[config.mk]
export PLATFORM = asap7
export DESIGN_NAME = md_issue_ctrl_flat
export DESIGN_NICKNAME = d
export VERILOG_FILES = /design/src/rtl/md_issue_ctrl_if.sv /design/src/rtl/md_issue_ctrl.sv /design/src/flat_wrapper.sv
export SDC_FILE = /design/constraint.sdc
export NUM_CORES = 1
export LEC_CHECK = 0
export BUFFER_PORTS_ARGS = -buffer_cell BUFx2_ASAP7_75t_R
export CORE_ASPECT_RATIO = 1.2
export CORE_MARGIN = 0.5
export CORE_UTILIZATION = 54
export CORNER = TC
export CTS_BUF_LIST = BUFx4_ASAP7_75t_R
export DETAILED_ROUTE_END_ITERATION = 8
export PLACE_DENSITY_LB_ADDON = 0.2
export SYNTH_ARGS = -nofsm -noshare
export SYNTH_HDL_FRONTEND = slang
export SYNTH_SLANG_ARGS = --single-unit
[constraint.sdc]
# times in ps, capacitances in fF
create_clock -name Clk -period 570 [get_ports Clk]
set_input_delay 85.5 -clock Clk [delete_from_list [all_inputs] [get_ports Clk]]
set_output_delay 85.5 -clock Clk [all_outputs]
set_load 1 [all_outputs]
[src/rtl/md_issue_ctrl_if.sv]
// md_issue_ctrl_if: EX-stage <-> multiply/divide issue bundle.
//
// Signals
//   Valid     EX stage holds a valid instruction
//   Op        decoded MD op of the EX instruction (MDSEL_W bits)
//   HiLoRead  EX instruction is mfhi/mflo
//   RsData    forwarded rs operand (32)
//   RtData    forwarded rt operand (32)
//   Flush     EX instruction is being killed this cycle
//   Stall     hold IF/ID/EX this cycle (combinational from the controller)
//   MDStart   registered Start pulse to the MD unit
//   MDSel     registered op to the MD unit
//   MDA/MDB   registered operands to the MD unit
//
// Modports
//   master : the EX stage side (drives the instruction, sees Stall/MD outputs)
//   slave  : the issue controller
interface md_issue_ctrl_if #(
  parameter int MDSEL_W = 3
);
  logic               Valid;
  logic [MDSEL_W-1:0] Op;
  logic               HiLoRead;
  logic [31:0]        RsData;
  logic [31:0]        RtData;
  logic               Flush;
  logic               Stall;
  logic               MDStart;
  logic [MDSEL_W-1:0] MDSel;
  logic [31:0]        MDA;
  logic [31:0]        MDB;

  modport master (
    output Valid, Op, HiLoRead, RsData, RtData, Flush,
    input  Stall, MDStart, MDSel, MDA, MDB
  );

  modport slave (
    input  Valid, Op, HiLoRead, RsData, RtData, Flush,
    output Stall, MDStart, MDSel, MDA, MDB
  );
endinterface

[src/rtl/md_issue_ctrl.sv]
// md_issue_ctrl: EX-stage front end of the multiply/divide unit.
//
// Accepts mult/multu/div/divu/mthi/mtlo and mfhi/mflo from EX, drives the MD
// unit's Start/MDSel/A/B from registers, tracks MD occupancy with a private
// latency countdown (never looks at MD Busy, which already contains Start),
// and raises Stall for structural and HI/LO hazards.
//
// Ports
//   Clk         clock
//   Reset       synchronous, active-high reset
//   bus         md_issue_ctrl_if.slave (Valid/Op/HiLoRead/RsData/RtData/Flush
//               in, Stall/MDStart/MDSel/MDA/MDB out)
//   StallCount  saturating count of stalled cycles (32)
//   DbgCnt      current occupancy countdown value, for observation
//
// Build option
//   MD_STALL_CNT_EN  when defined, StallCount counts edges with Stall=1 and
//                    saturates at 32'hFFFFFFFF; otherwise it is tied to 0.
//
// Handshake: an EX instruction is taken by this block in the cycle where
// Valid=1, Flush=0 and Stall=0; while Stall=1 EX must hold Valid/Op/operands
// unchanged. Flush withdraws the instruction in the same cycle without
// affecting anything already registered.
module md_issue_ctrl #(
  parameter int MDSEL_W  = 3,
  parameter int MULT_LAT = 5,
  parameter int DIV_LAT  = 10,
  parameter int CNT_W    = 4
) (
  input  logic               Clk,
  input  logic               Reset,
  md_issue_ctrl_if.slave     bus,
  output logic [31:0]        StallCount,
  output logic [CNT_W-1:0]   DbgCnt
);

  // MD op codes, mirroring the MDSEL_* codes of head.v; any other value
  // (including 0) means "no MD op".
  localparam logic [MDSEL_W-1:0] SEL_MULT  = MDSEL_W'(1);
  localparam logic [MDSEL_W-1:0] SEL_MULTU = MDSEL_W'(2);
  localparam logic [MDSEL_W-1:0] SEL_DIV   = MDSEL_W'(3);
  localparam logic [MDSEL_W-1:0] SEL_DIVU  = MDSEL_W'(4);
  localparam logic [MDSEL_W-1:0] SEL_MTHI  = MDSEL_W'(5);
  localparam logic [MDSEL_W-1:0] SEL_MTLO  = MDSEL_W'(6);

  localparam logic [CNT_W-1:0] MULT_LAT_C = CNT_W'(MULT_LAT);
  localparam logic [CNT_W-1:0] DIV_LAT_C  = CNT_W'(DIV_LAT);
  localparam logic [CNT_W-1:0] CNT_ONE    = CNT_W'(1);
  localparam logic [CNT_W-1:0] CNT_ZERO   = '0;

  logic [CNT_W-1:0]   cnt;
  logic               md_start_q;
  logic [MDSEL_W-1:0] md_sel_q;
  logic [31:0]        md_a_q;
  logic [31:0]        md_b_q;

  logic op_is_long;
  logic op_is_md;
  logic sel_is_mult;
  logic sel_is_div;
  logic block_issue;
  logic block_read;
  logic live;
  logic stall;
  logic accept;

  always_comb begin
    op_is_long  = (bus.Op == SEL_MULT) || (bus.Op == SEL_MULTU) ||
                  (bus.Op == SEL_DIV)  || (bus.Op == SEL_DIVU);
    op_is_md    = op_is_long || (bus.Op == SEL_MTHI) || (bus.Op == SEL_MTLO);
    sel_is_mult = (md_sel_q == SEL_MULT) || (md_sel_q == SEL_MULTU);
    sel_is_div  = (md_sel_q == SEL_DIV)  || (md_sel_q == SEL_DIVU);

    // A new op may issue when cnt==1: its Start lands as MD goes idle.
    // A long Start sitting in the register has not loaded cnt yet, so it
    // blocks on its own.
    block_issue = (cnt > CNT_ONE) || (md_start_q && (sel_is_mult || sel_is_div));
    // HI/LO reads wait for every outstanding write, including mthi/mtlo.
    block_read  = (cnt != CNT_ZERO) || md_start_q;

    live   = bus.Valid && !bus.Flush;
    stall  = live && ((op_is_md && block_issue) || (bus.HiLoRead && block_read));
    accept = live && op_is_md && !block_issue;
  end

  always_ff @(posedge Clk) begin
    if (Reset) begin
      md_start_q <= 1'b0;
      md_sel_q   <= '0;
      md_a_q     <= '0;
      md_b_q     <= '0;
      cnt        <= '0;
    end else begin
      md_start_q <= accept;
      if (accept) begin
        md_sel_q <= bus.Op;
        md_a_q   <= bus.RsData;
        md_b_q   <= bus.RtData;
      end

      if (md_start_q && sel_is_mult) begin
        cnt <= MULT_LAT_C;
      end else if (md_start_q && sel_is_div) begin
        cnt <= DIV_LAT_C;
      end else if (cnt != CNT_ZERO) begin
        cnt <= cnt - CNT_ONE;
      end
    end
  end

  assign bus.Stall   = stall;
  assign bus.MDStart = md_start_q;
  assign bus.MDSel   = md_sel_q;
  assign bus.MDA     = md_a_q;
  assign bus.MDB     = md_b_q;
  assign DbgCnt      = cnt;

`ifdef MD_STALL_CNT_EN
  logic [31:0] stall_count_q;

  always_ff @(posedge Clk) begin
    if (Reset) begin
      stall_count_q <= '0;
    end else if (stall && (stall_count_q != 32'hFFFF_FFFF)) begin
      stall_count_q <= stall_count_q + 32'd1;
    end
  end

  assign StallCount = stall_count_q;
`else
  assign StallCount = 32'd0;
`endif

endmodule
[src/flat_wrapper.sv]
// flat-port wrapper written by rule: the top's interface ports become plain ports
module md_issue_ctrl_flat 
#(
  parameter int MDSEL_W  = 3,
  parameter int MULT_LAT = 5,
  parameter int DIV_LAT  = 10,
  parameter int CNT_W    = 4
)
  (Clk, Reset, StallCount, DbgCnt, bus_Valid, bus_Op, bus_HiLoRead, bus_RsData, bus_RtData, bus_Flush, bus_Stall, bus_MDStart, bus_MDSel, bus_MDA, bus_MDB);
  md_issue_ctrl_if #(.MDSEL_W(MDSEL_W)) bus_i ();
  input  logic Clk;
  input  logic Reset;
  output logic [31:0] StallCount;
  output logic [CNT_W-1:0] DbgCnt;
  input wire logic [$bits(bus_i.Valid)-1:0] bus_Valid;
  input wire logic [$bits(bus_i.Op)-1:0] bus_Op;
  input wire logic [$bits(bus_i.HiLoRead)-1:0] bus_HiLoRead;
  input wire logic [$bits(bus_i.RsData)-1:0] bus_RsData;
  input wire logic [$bits(bus_i.RtData)-1:0] bus_RtData;
  input wire logic [$bits(bus_i.Flush)-1:0] bus_Flush;
  output wire logic [$bits(bus_i.Stall)-1:0] bus_Stall;
  output wire logic [$bits(bus_i.MDStart)-1:0] bus_MDStart;
  output wire logic [$bits(bus_i.MDSel)-1:0] bus_MDSel;
  output wire logic [$bits(bus_i.MDA)-1:0] bus_MDA;
  output wire logic [$bits(bus_i.MDB)-1:0] bus_MDB;
  assign bus_i.Valid = bus_Valid;
  assign bus_i.Op = bus_Op;
  assign bus_i.HiLoRead = bus_HiLoRead;
  assign bus_i.RsData = bus_RsData;
  assign bus_i.RtData = bus_RtData;
  assign bus_i.Flush = bus_Flush;
  assign bus_Stall = bus_i.Stall;
  assign bus_MDStart = bus_i.MDStart;
  assign bus_MDSel = bus_i.MDSel;
  assign bus_MDA = bus_i.MDA;
  assign bus_MDB = bus_i.MDB;
  md_issue_ctrl #(.MDSEL_W(MDSEL_W), .MULT_LAT(MULT_LAT), .DIV_LAT(DIV_LAT), .CNT_W(CNT_W)) u_core (.Clk(Clk), .Reset(Reset), .bus(bus_i), .StallCount(StallCount), .DbgCnt(DbgCnt));
endmodule
Word-level counts from Yosys, hierarchy flattened. Cells that the tools add are included.

Equal/unequal tests: 10. Add/subtract/negate cells: 1. Order comparisons: 1. Reduce and logical (&&, ||, !) cells: 26. Mux-type cells: 3.

Operator list (count): == test 3 x 2 -> 1 bit (second input constant) (4); == test 3 bit (second input constant) (4); logical OR 1 bit (11); logical AND 1 bit (9); 2-to-1 mux 4 bit (2); == test 3 x 1 -> 1 bit (second input constant) (2); greater-than comparator 4 x 1 -> 1 bit (second input constant) (1); nonzero test 4 bit (1); subtractor 4 x 1 -> 4 bit (second input constant) (1); 2-to-1 mux 3 bit (1); nonzero test 3 bit (1); zero test 1 bit (2); nonzero test 2 bit (1); OR reduction 2 bit (1).

Output and inout port bits: 105. Input bits: 72. Word-level logic and storage cells: 47. Register bits after elaboration: 72.

Depth between registers and ports, before layout. Gate-level depths: netlist of run 1.

Word-level depth: 9. Mapped depth: 6. Mapped depth without buffers: 4.

Worst setup path after synthesis of run 1. OpenSTA, ideal clock, no wires.

Path kind: input to output. Start: input bus_Op[1]. End: output bus_Stall. Path slack: 273.0 ps. Data required time: 484.5 ps. Stages: 5. Data arrival time: 211.5 ps. Path buffers: 2. Path through: AND3x1 -> OR4x2 -> BUFx6f -> BUFx6f -> OAI21x1.

Word-level cells in the longest chain between the ends: 9. Elaborated cells between the ends (all ways): 14. Classes of those cells: eq/ne (6); reduce/logical (8).

Ends and longest elaborated chain: start: declaration (line flat_wrapper.sv:16) `input wire logic [$bits(bus_i.Op)-1:0] bus_Op;`; == test 3 x 1 -> 1 bit or == test 3 x 2 -> 1 bit (tied branches) (line md_issue_ctrl.sv:68) `op_is_long = (bus.Op == SEL_MULT) || (bus.Op == SEL_MULTU) ||`; logical OR 1 bit (2 in a row) (line md_issue_ctrl.sv:68); logical OR 1 bit (line md_issue_ctrl.sv:69) `(bus.Op == SEL_DIV) || (bus.Op == SEL_DIVU);`; logical OR 1 bit (line md_issue_ctrl.sv:70) `op_is_md = op_is_long || (bus.Op == SEL_MTHI) || (bus.Op == SEL_MTLO);`; logical OR 1 bit (*) (line md_issue_ctrl.sv:70); logical AND 1 bit (*) (line md_issue_ctrl.sv:82) `stall = live && ((op_is_md && block_issue) || (bus.HiLoRead && block_read));`; logical OR 1 bit (*) (line md_issue_ctrl.sv:82); logical AND 1 bit (*) (line md_issue_ctrl.sv:82); end: declaration (line flat_wrapper.sv:21) `output wire logic [$bits(bus_i.Stall)-1:0] bus_Stall;`.

Every way passes the cells marked *; elsewhere a longest branch is shown, timed or not.

Worst setup path after layout of run 1.
Start: register u_core.cnt[2] (netlist: u_core.DbgCnt[2]). End: output bus_Stall.

Word-level cells in the longest chain between the ends: 5. Elaborated cells between the ends (all ways): 8. Classes of those cells: order compare (1); reduce/logical (7).

Ends and longest elaborated chain: start: declaration (line md_issue_ctrl.sv:51) `logic [CNT_W-1:0] cnt;`; start signal: assignment (line md_issue_ctrl.sv:106) `cnt <= cnt - CNT_ONE;`; greater-than comparator 4 x 1 -> 1 bit or nonzero test 4 bit (tied branches) (line md_issue_ctrl.sv:77, md_issue_ctrl.sv:79); logical OR 1 bit, on equally long branches (line md_issue_ctrl.sv:77, md_issue_ctrl.sv:79); logical AND 1 bit (line md_issue_ctrl.sv:82); logical OR 1 bit (*) (line md_issue_ctrl.sv:82); logical AND 1 bit (*) (line md_issue_ctrl.sv:82).

Marked as above.

==> results.toml, run 1 <==
[sta]
setup-violations-final = 0
post-route-period-util_pct = 67.2
hold_ws_ps = 34.9
rsz0062_at_grt = "false"
tns_ps = 0
finalClockSkew_ps = 4.04
tightest_slew_ps = 244
max_freq_mhz = 2610
slew-limit-headroom_pct = 23.7
post-route-min-period_ps = 383
final_max_slew_viol_count = 0
setup_ws_ps = 187
final-hold-violation-count = 0

[place]
portBuffers = 144
dp_hpwl_um = 716
dp_slack_ps = 198
place.gp.congestion = 0.553

[synthesis]
avgSynthCellArea_um2 = 0.127
ys_ff_latch = 72
yosys_warnings = 1
yosysUniqueCellTypes = 27
syn_inst = 390
yosysSeqAreaShare_pct = 42.5
netlist_area_um2 = 49.4

[power]
power_density_nw_per_um2 = 7060
p_leak_nw = 51.6
p_total_w = 0.000421
pwr-share-comb_pct = 33.9
clkPwrFrac_pct = 19.5
p_int_w = 0.000287
ir_worst_vdd_v = 0.00235
p_sw_w = 0.000134
power_frac_seq_pct = 46.6
p_sw_share_pct = 31.9

[global_routing]
grt.total_usage_pct = 11.5
grt_max_degree = 69
grt_pass1_wl_mm = 1.71
gr-total-overflow = 0
grt_pass1_vias = 3984

[setup_path]
critical_path.startpoint = "u_core.DbgCnt[2]"
critPathSlowestCell = "NAND3x1"
worstSetupPathType = "reg -> out"
worstSetupEndpointType = "primary output"
critPathLaunchType = "register"
r2r_start = "u_core.bus.MDStart"
cpPeakStageDelay_ps = 81
cp.required_ps = 485
crit_fanout = 22
crit_chain = "NAND3x1 -> AOI21x1 -> OAI21x1 -> BUFx2"
crit_arrival_ps = 298

[cts]
cts_buffers = 9
clkTransAtPathRegs_ps = 23
clock_latency_ps = 62
cts_setup_buffers = 0
cts.sinks = 72
htree_levels = 3
ctsResizeCount = 0
cts_tree = "done"
ctsHoldBuffers = 0
clk_path_buf_depth = 2
cts-root-buf = "BUFx4"

[floorplanning]
core_area_um2 = 89.2
std_cell_rows = 38
die_w_um = 9.73
io_pins = 177
start_util_pct = 55.4
die-area_um2 = 112
die_y_um = 11.5

[detailed_routing]
routedWlPerCell_um = 1.79
vias = 4179
antenna_left = 0
dr.pass1.iters = 4
routed_wl_mm = 1.05
drc_errors = 0
drt_iter0_drc = 161
via_per_inst = 7.11

[worst_hold_path]
min-delay-start = "Reset"
hold_path_class = "in -> reg"

[cells_and_area]
area_growth_pct = 20.7
n_antenna_cell = 0
nets = 580
drive_gt1_share_pct = 48.0

[job]
cap_violations = 0

[run_status]
outcome = "complete, no violations"
critical path: cells and delay by family (launching register included):
kind            cells  cell delay, ps
simple gates        1              81
flops               1              73
compound gates      2              55
buf+inv             1              24
state kept, by name, indices dropped and copies added (netlist names):
signal              flops
u_core.bus.MDA         32
u_core.bus.MDSel        3
u_core.DbgCnt           4
u_core.bus.MDStart      1
u_core.bus.MDB         32
power groups by stage:
stage               logic [W]  registers [W]  clock network [W]
CTS                  0.000143       0.000196          0.0000824
finish               0.000143       0.000196          0.0000823
floorplan            0.000111       0.000202                  0
global route         0.000150       0.000198          0.0000869
detailed placement   0.000142       0.000203                  0
global placement     0.000141       0.000203                  0
cell usage in the layout (no fill, tap or decap), types with 6 or more instances in the layout:
cell,Yosys,layout
INVx2,2,7
BUFx2,68,144
TIELOx1,1,32
INVx1,74,74
OR5x1,67,67
DFFHQNx1,72,72
BUFx4,0,9
OA211x2,68,68
BUFx3,3,6
per-stage QoR:
| step | utilization, % | cells | area [um^2] |
|---|---|---|---|
| global route | 66.9 | 588 | 59.7 |
| global placement | 65.4 | 573 | 58.4 |
| detailed placement | 65.4 | 573 | 58.4 |
| floorplan | - | 421 | 50.8 |
| finish | 66.9 | 588 | 59.7 |
| CTS | 66.9 | 588 | 59.7 |
layer usage:
layer	vias up	wire, um	GRT usage (%)
M2	2092	390	26.3
M6	0	0	0
M4	110	118	4.38
M7	-	0	0
M5	0	60	5.07
M3	385	481	20.9
M1	1592	-	-
synth_stat cells (all sizes together):
library cell / count / share of area, %
AOI211: 1 / 0.35
DFFHQN: 72 / 42
OA21: 2 / 0.41
NOR3: 1 / 0.32
AO21: 2 / 0.35
XNOR2: 3 / 0.97
OR4: 3 / 0.65
AND3: 4 / 0.74
OA211: 68 / 16
AOI21: 3 / 0.71
BUF: 74 / 11
TIELO: 1 / 0.088
AOI221: 1 / 0.41
NAND2: 3 / 0.53
AND2: 3 / 0.53
NAND3: 1 / 0.32
OR2: 1 / 0.18
OR5: 67 / 16
OR3: 1 / 0.18
OAI21: 2 / 0.47
AND5: 1 / 0.24
INV: 76 / 6.8
cell type report:
cell class                 instances  area [um^2]
tie                               32         1.40
clock buffer                       9        0.919
tap                               76         2.22
timing repair buffer             150         11.0
inverter                          76         3.35
clock inverter                     6        0.379
fill                             514         29.5
multi-input combinational        167         19.4
sequential                        72         21.0
logic make-up (layout without fill, tap and decap cells):
kind of cell | Yosys count | count (layout) | share of synthesized area, %
xor+xnor | 3 | 3 | 0.973
simple gates | 85 | 85 | 19.5
buf+inv | 150 | 241 | 18.2
flops | 72 | 72 | 42.5
other cells | 1 | 32 | 0.0885
compound gates | 79 | 79 | 18.8
path summary, 6_finish.rpt:
check	to	slack (ps)	depth (start not counted)
hold reg to reg	u_core.bus.MDA[9]	71	2
hold / removal	u_core.DbgCnt[0]	35	2
setup / recovery	bus_Stall	187	4
setup reg to reg	u_core.bus.MDA[14]	218	5
Power figures use the tool's default switching activity.
==> inputs of run 2 (changes only) <==
CORE_UTILIZATION = 45   (was 54)
clock period = 345 ps   (was 570 ps; I/O delays follow)
==> results.toml, run 2 (same netlist as run 1, synthesis figures left out) <==
[floorplanning]
io_pins = 177
std_cell_rows = 42
die_w_um = 10.6
core_area_um2 = 108
start_util_pct = 45.9
die_y_um = 12.5
die-area_um2 = 132

[cts]
cts_tree = "done"
cts-root-buf = "BUFx4"
clkTransAtPathRegs_ps = 21
ctsHoldBuffers = 0
cts_buffers = 9
cts_setup_buffers = 0
htree_levels = 3
ctsResizeCount = 0
clk_path_buf_depth = 2
cts.sinks = 72
clock_latency_ps = 61

[power]
p_int_w = 0.000486
ir_worst_vdd_v = 0.00430
p_total_w = 0.000713
p_sw_share_pct = 31.8
clkPwrFrac_pct = 20.5
p_sw_w = 0.000227
p_leak_nw = 53.3
power_density_nw_per_um2 = 11700
pwr-share-comb_pct = 34.1
power_frac_seq_pct = 45.5

[setup_path]
worstSetupEndpointType = "primary output"
worstSetupPathType = "reg -> out"
rr_endpoint = "u_core.bus.MDA[26]"
critical_path.startpoint = "u_core.DbgCnt[2]"
critPathLaunchType = "register"
r2r_start = "u_core.bus.MDSel[1]"
rr_worst_depth = 5
crit_end = "bus_Stall"
r2r_slack_ps = 62
crit_fanout = 18
crit_arrival_ps = 273
cp.required_ps = 293

[global_routing]
grt_pass1_vias = 3800
grt_pass1_wl_mm = 1.66
grt.total_usage_pct = 9.85
grtUsagem2_pct = 23.9
grt.busiest_layer = "M2"
use_m3_pct = 17.4
gr-total-overflow = 0
grt_use_m4_pct = 3.53
grt_max_degree = 38

[sta]
tns_ps = 0
max_freq_mhz = 3080
post-route-period-util_pct = 94.1
slew-limit-headroom_pct = 70.1
post-route-min-period_ps = 325
final-hold-violation-count = 0
finalClockSkew_ps = 3.40
setup-violations-final = 0
final_max_slew_viol_count = 0
setup_ws_ps = 20.2
tightest_slew_ps = 95.6
rsz0062_at_grt = "false"

[detailed_routing]
routedWlPerCell_um = 1.79
routed_wl_mm = 1.08
vias = 4208
antenna_left = 0
dr.pass1.iters = 4
drc_errors = 0
via_per_inst = 6.97
drt_iter0_drc = 164

[cells_and_area]
nFillCells = 640
n_antenna_cell = 0
area_growth_pct = 22.9
nets = 587
mostFrequentLayoutCell = "BUFx2"
drive_gt1_share_pct = 49.0
layout_common_cells = "BUFx2 (144), INVx1 (73), DFFHQNx1 (72)"
instances_no_fill = 604

[place]
dp_slack_ps = 60.0
placed_cells = 588
place.gp.congestion = 0.554
portBuffers = 144
dp_hpwl_um = 770

[run_status]
outcome = "complete, no violations"

[job]
cap_violations = 0

[worst_hold_path]
hold_path_class = "in -> reg"
## run 2: through the flow
step / instance area, um^2 / hold slack (ps) / util (%)
finish: 60.7 / 3.84 / 56.4
global route: 60.7 / 0.595 / 56.4
CTS: 60.7 / 2.15 / 56.4
detailed placement: 59.3 / 69.6 / 55.0
global placement: 59.3 / 68.6 / 55.0
floorplan: 50.8 / 46.5 / -
## run 2: routing by layer
layer / wire [um] / vias to the layer above / share of wire, %
M1: - / 1607 / -
M2: 411 / 2157 / 38
M3: 483 / 342 / 45
M4: 132 / 102 / 12
M5: 52 / 0 / 4.8
M6: 0 / 0 / 0
M7: 0 / - / 0
## run 2: area by class of cell
cell class	count	area, um^2	share of cell area (%)
flip-flops and latches	72	21.0	34.6
multi-input cells	167	19.4	31.9
repair buffers	157	11.7	19.3
inverters	76	3.37	5.54
well taps	84	2.45	4.03
tie cells	32	1.40	2.30
clock buffers	10	1.02	1.68
clock inverters	6	0.423	0.696
## run 2: worst min path at each step
stage / cells past startpoint / end / slack (ps) / from
finish: 2 / u_core.DbgCnt[0] / 4 / Reset
detailed placement: 2 / u_core.bus.MDA[9] / 70 / u_core.bus.MDA[9]
floorplan: 1 / u_core.DbgCnt[0] / 46 / Reset
CTS: 2 / u_core.DbgCnt[0] / 2 / Reset
global route: 2 / u_core.DbgCnt[0] / 0.6 / Reset
global placement: 2 / u_core.bus.MDA[9] / 69 / u_core.bus.MDA[9]
## run 2: power by group through the flow
stage	clock, W	combinational [W]	sequential (W)
after floorplan	0	0.000183	0.000334
after global routing	0.000155	0.000255	0.000326
after global placement	0	0.000241	0.000335
final	0.000146	0.000243	0.000324
after CTS	0.000148	0.000243	0.000324
after detailed placement	0	0.000242	0.000335
## run 2: critical path, cell delays in order, from the launching register on
cell      delay [ps]
DFFHQNx1          73
NAND3x1           38
BUFx3             41
AOI21x1           21
OAI21x1           15
BUFx2             23
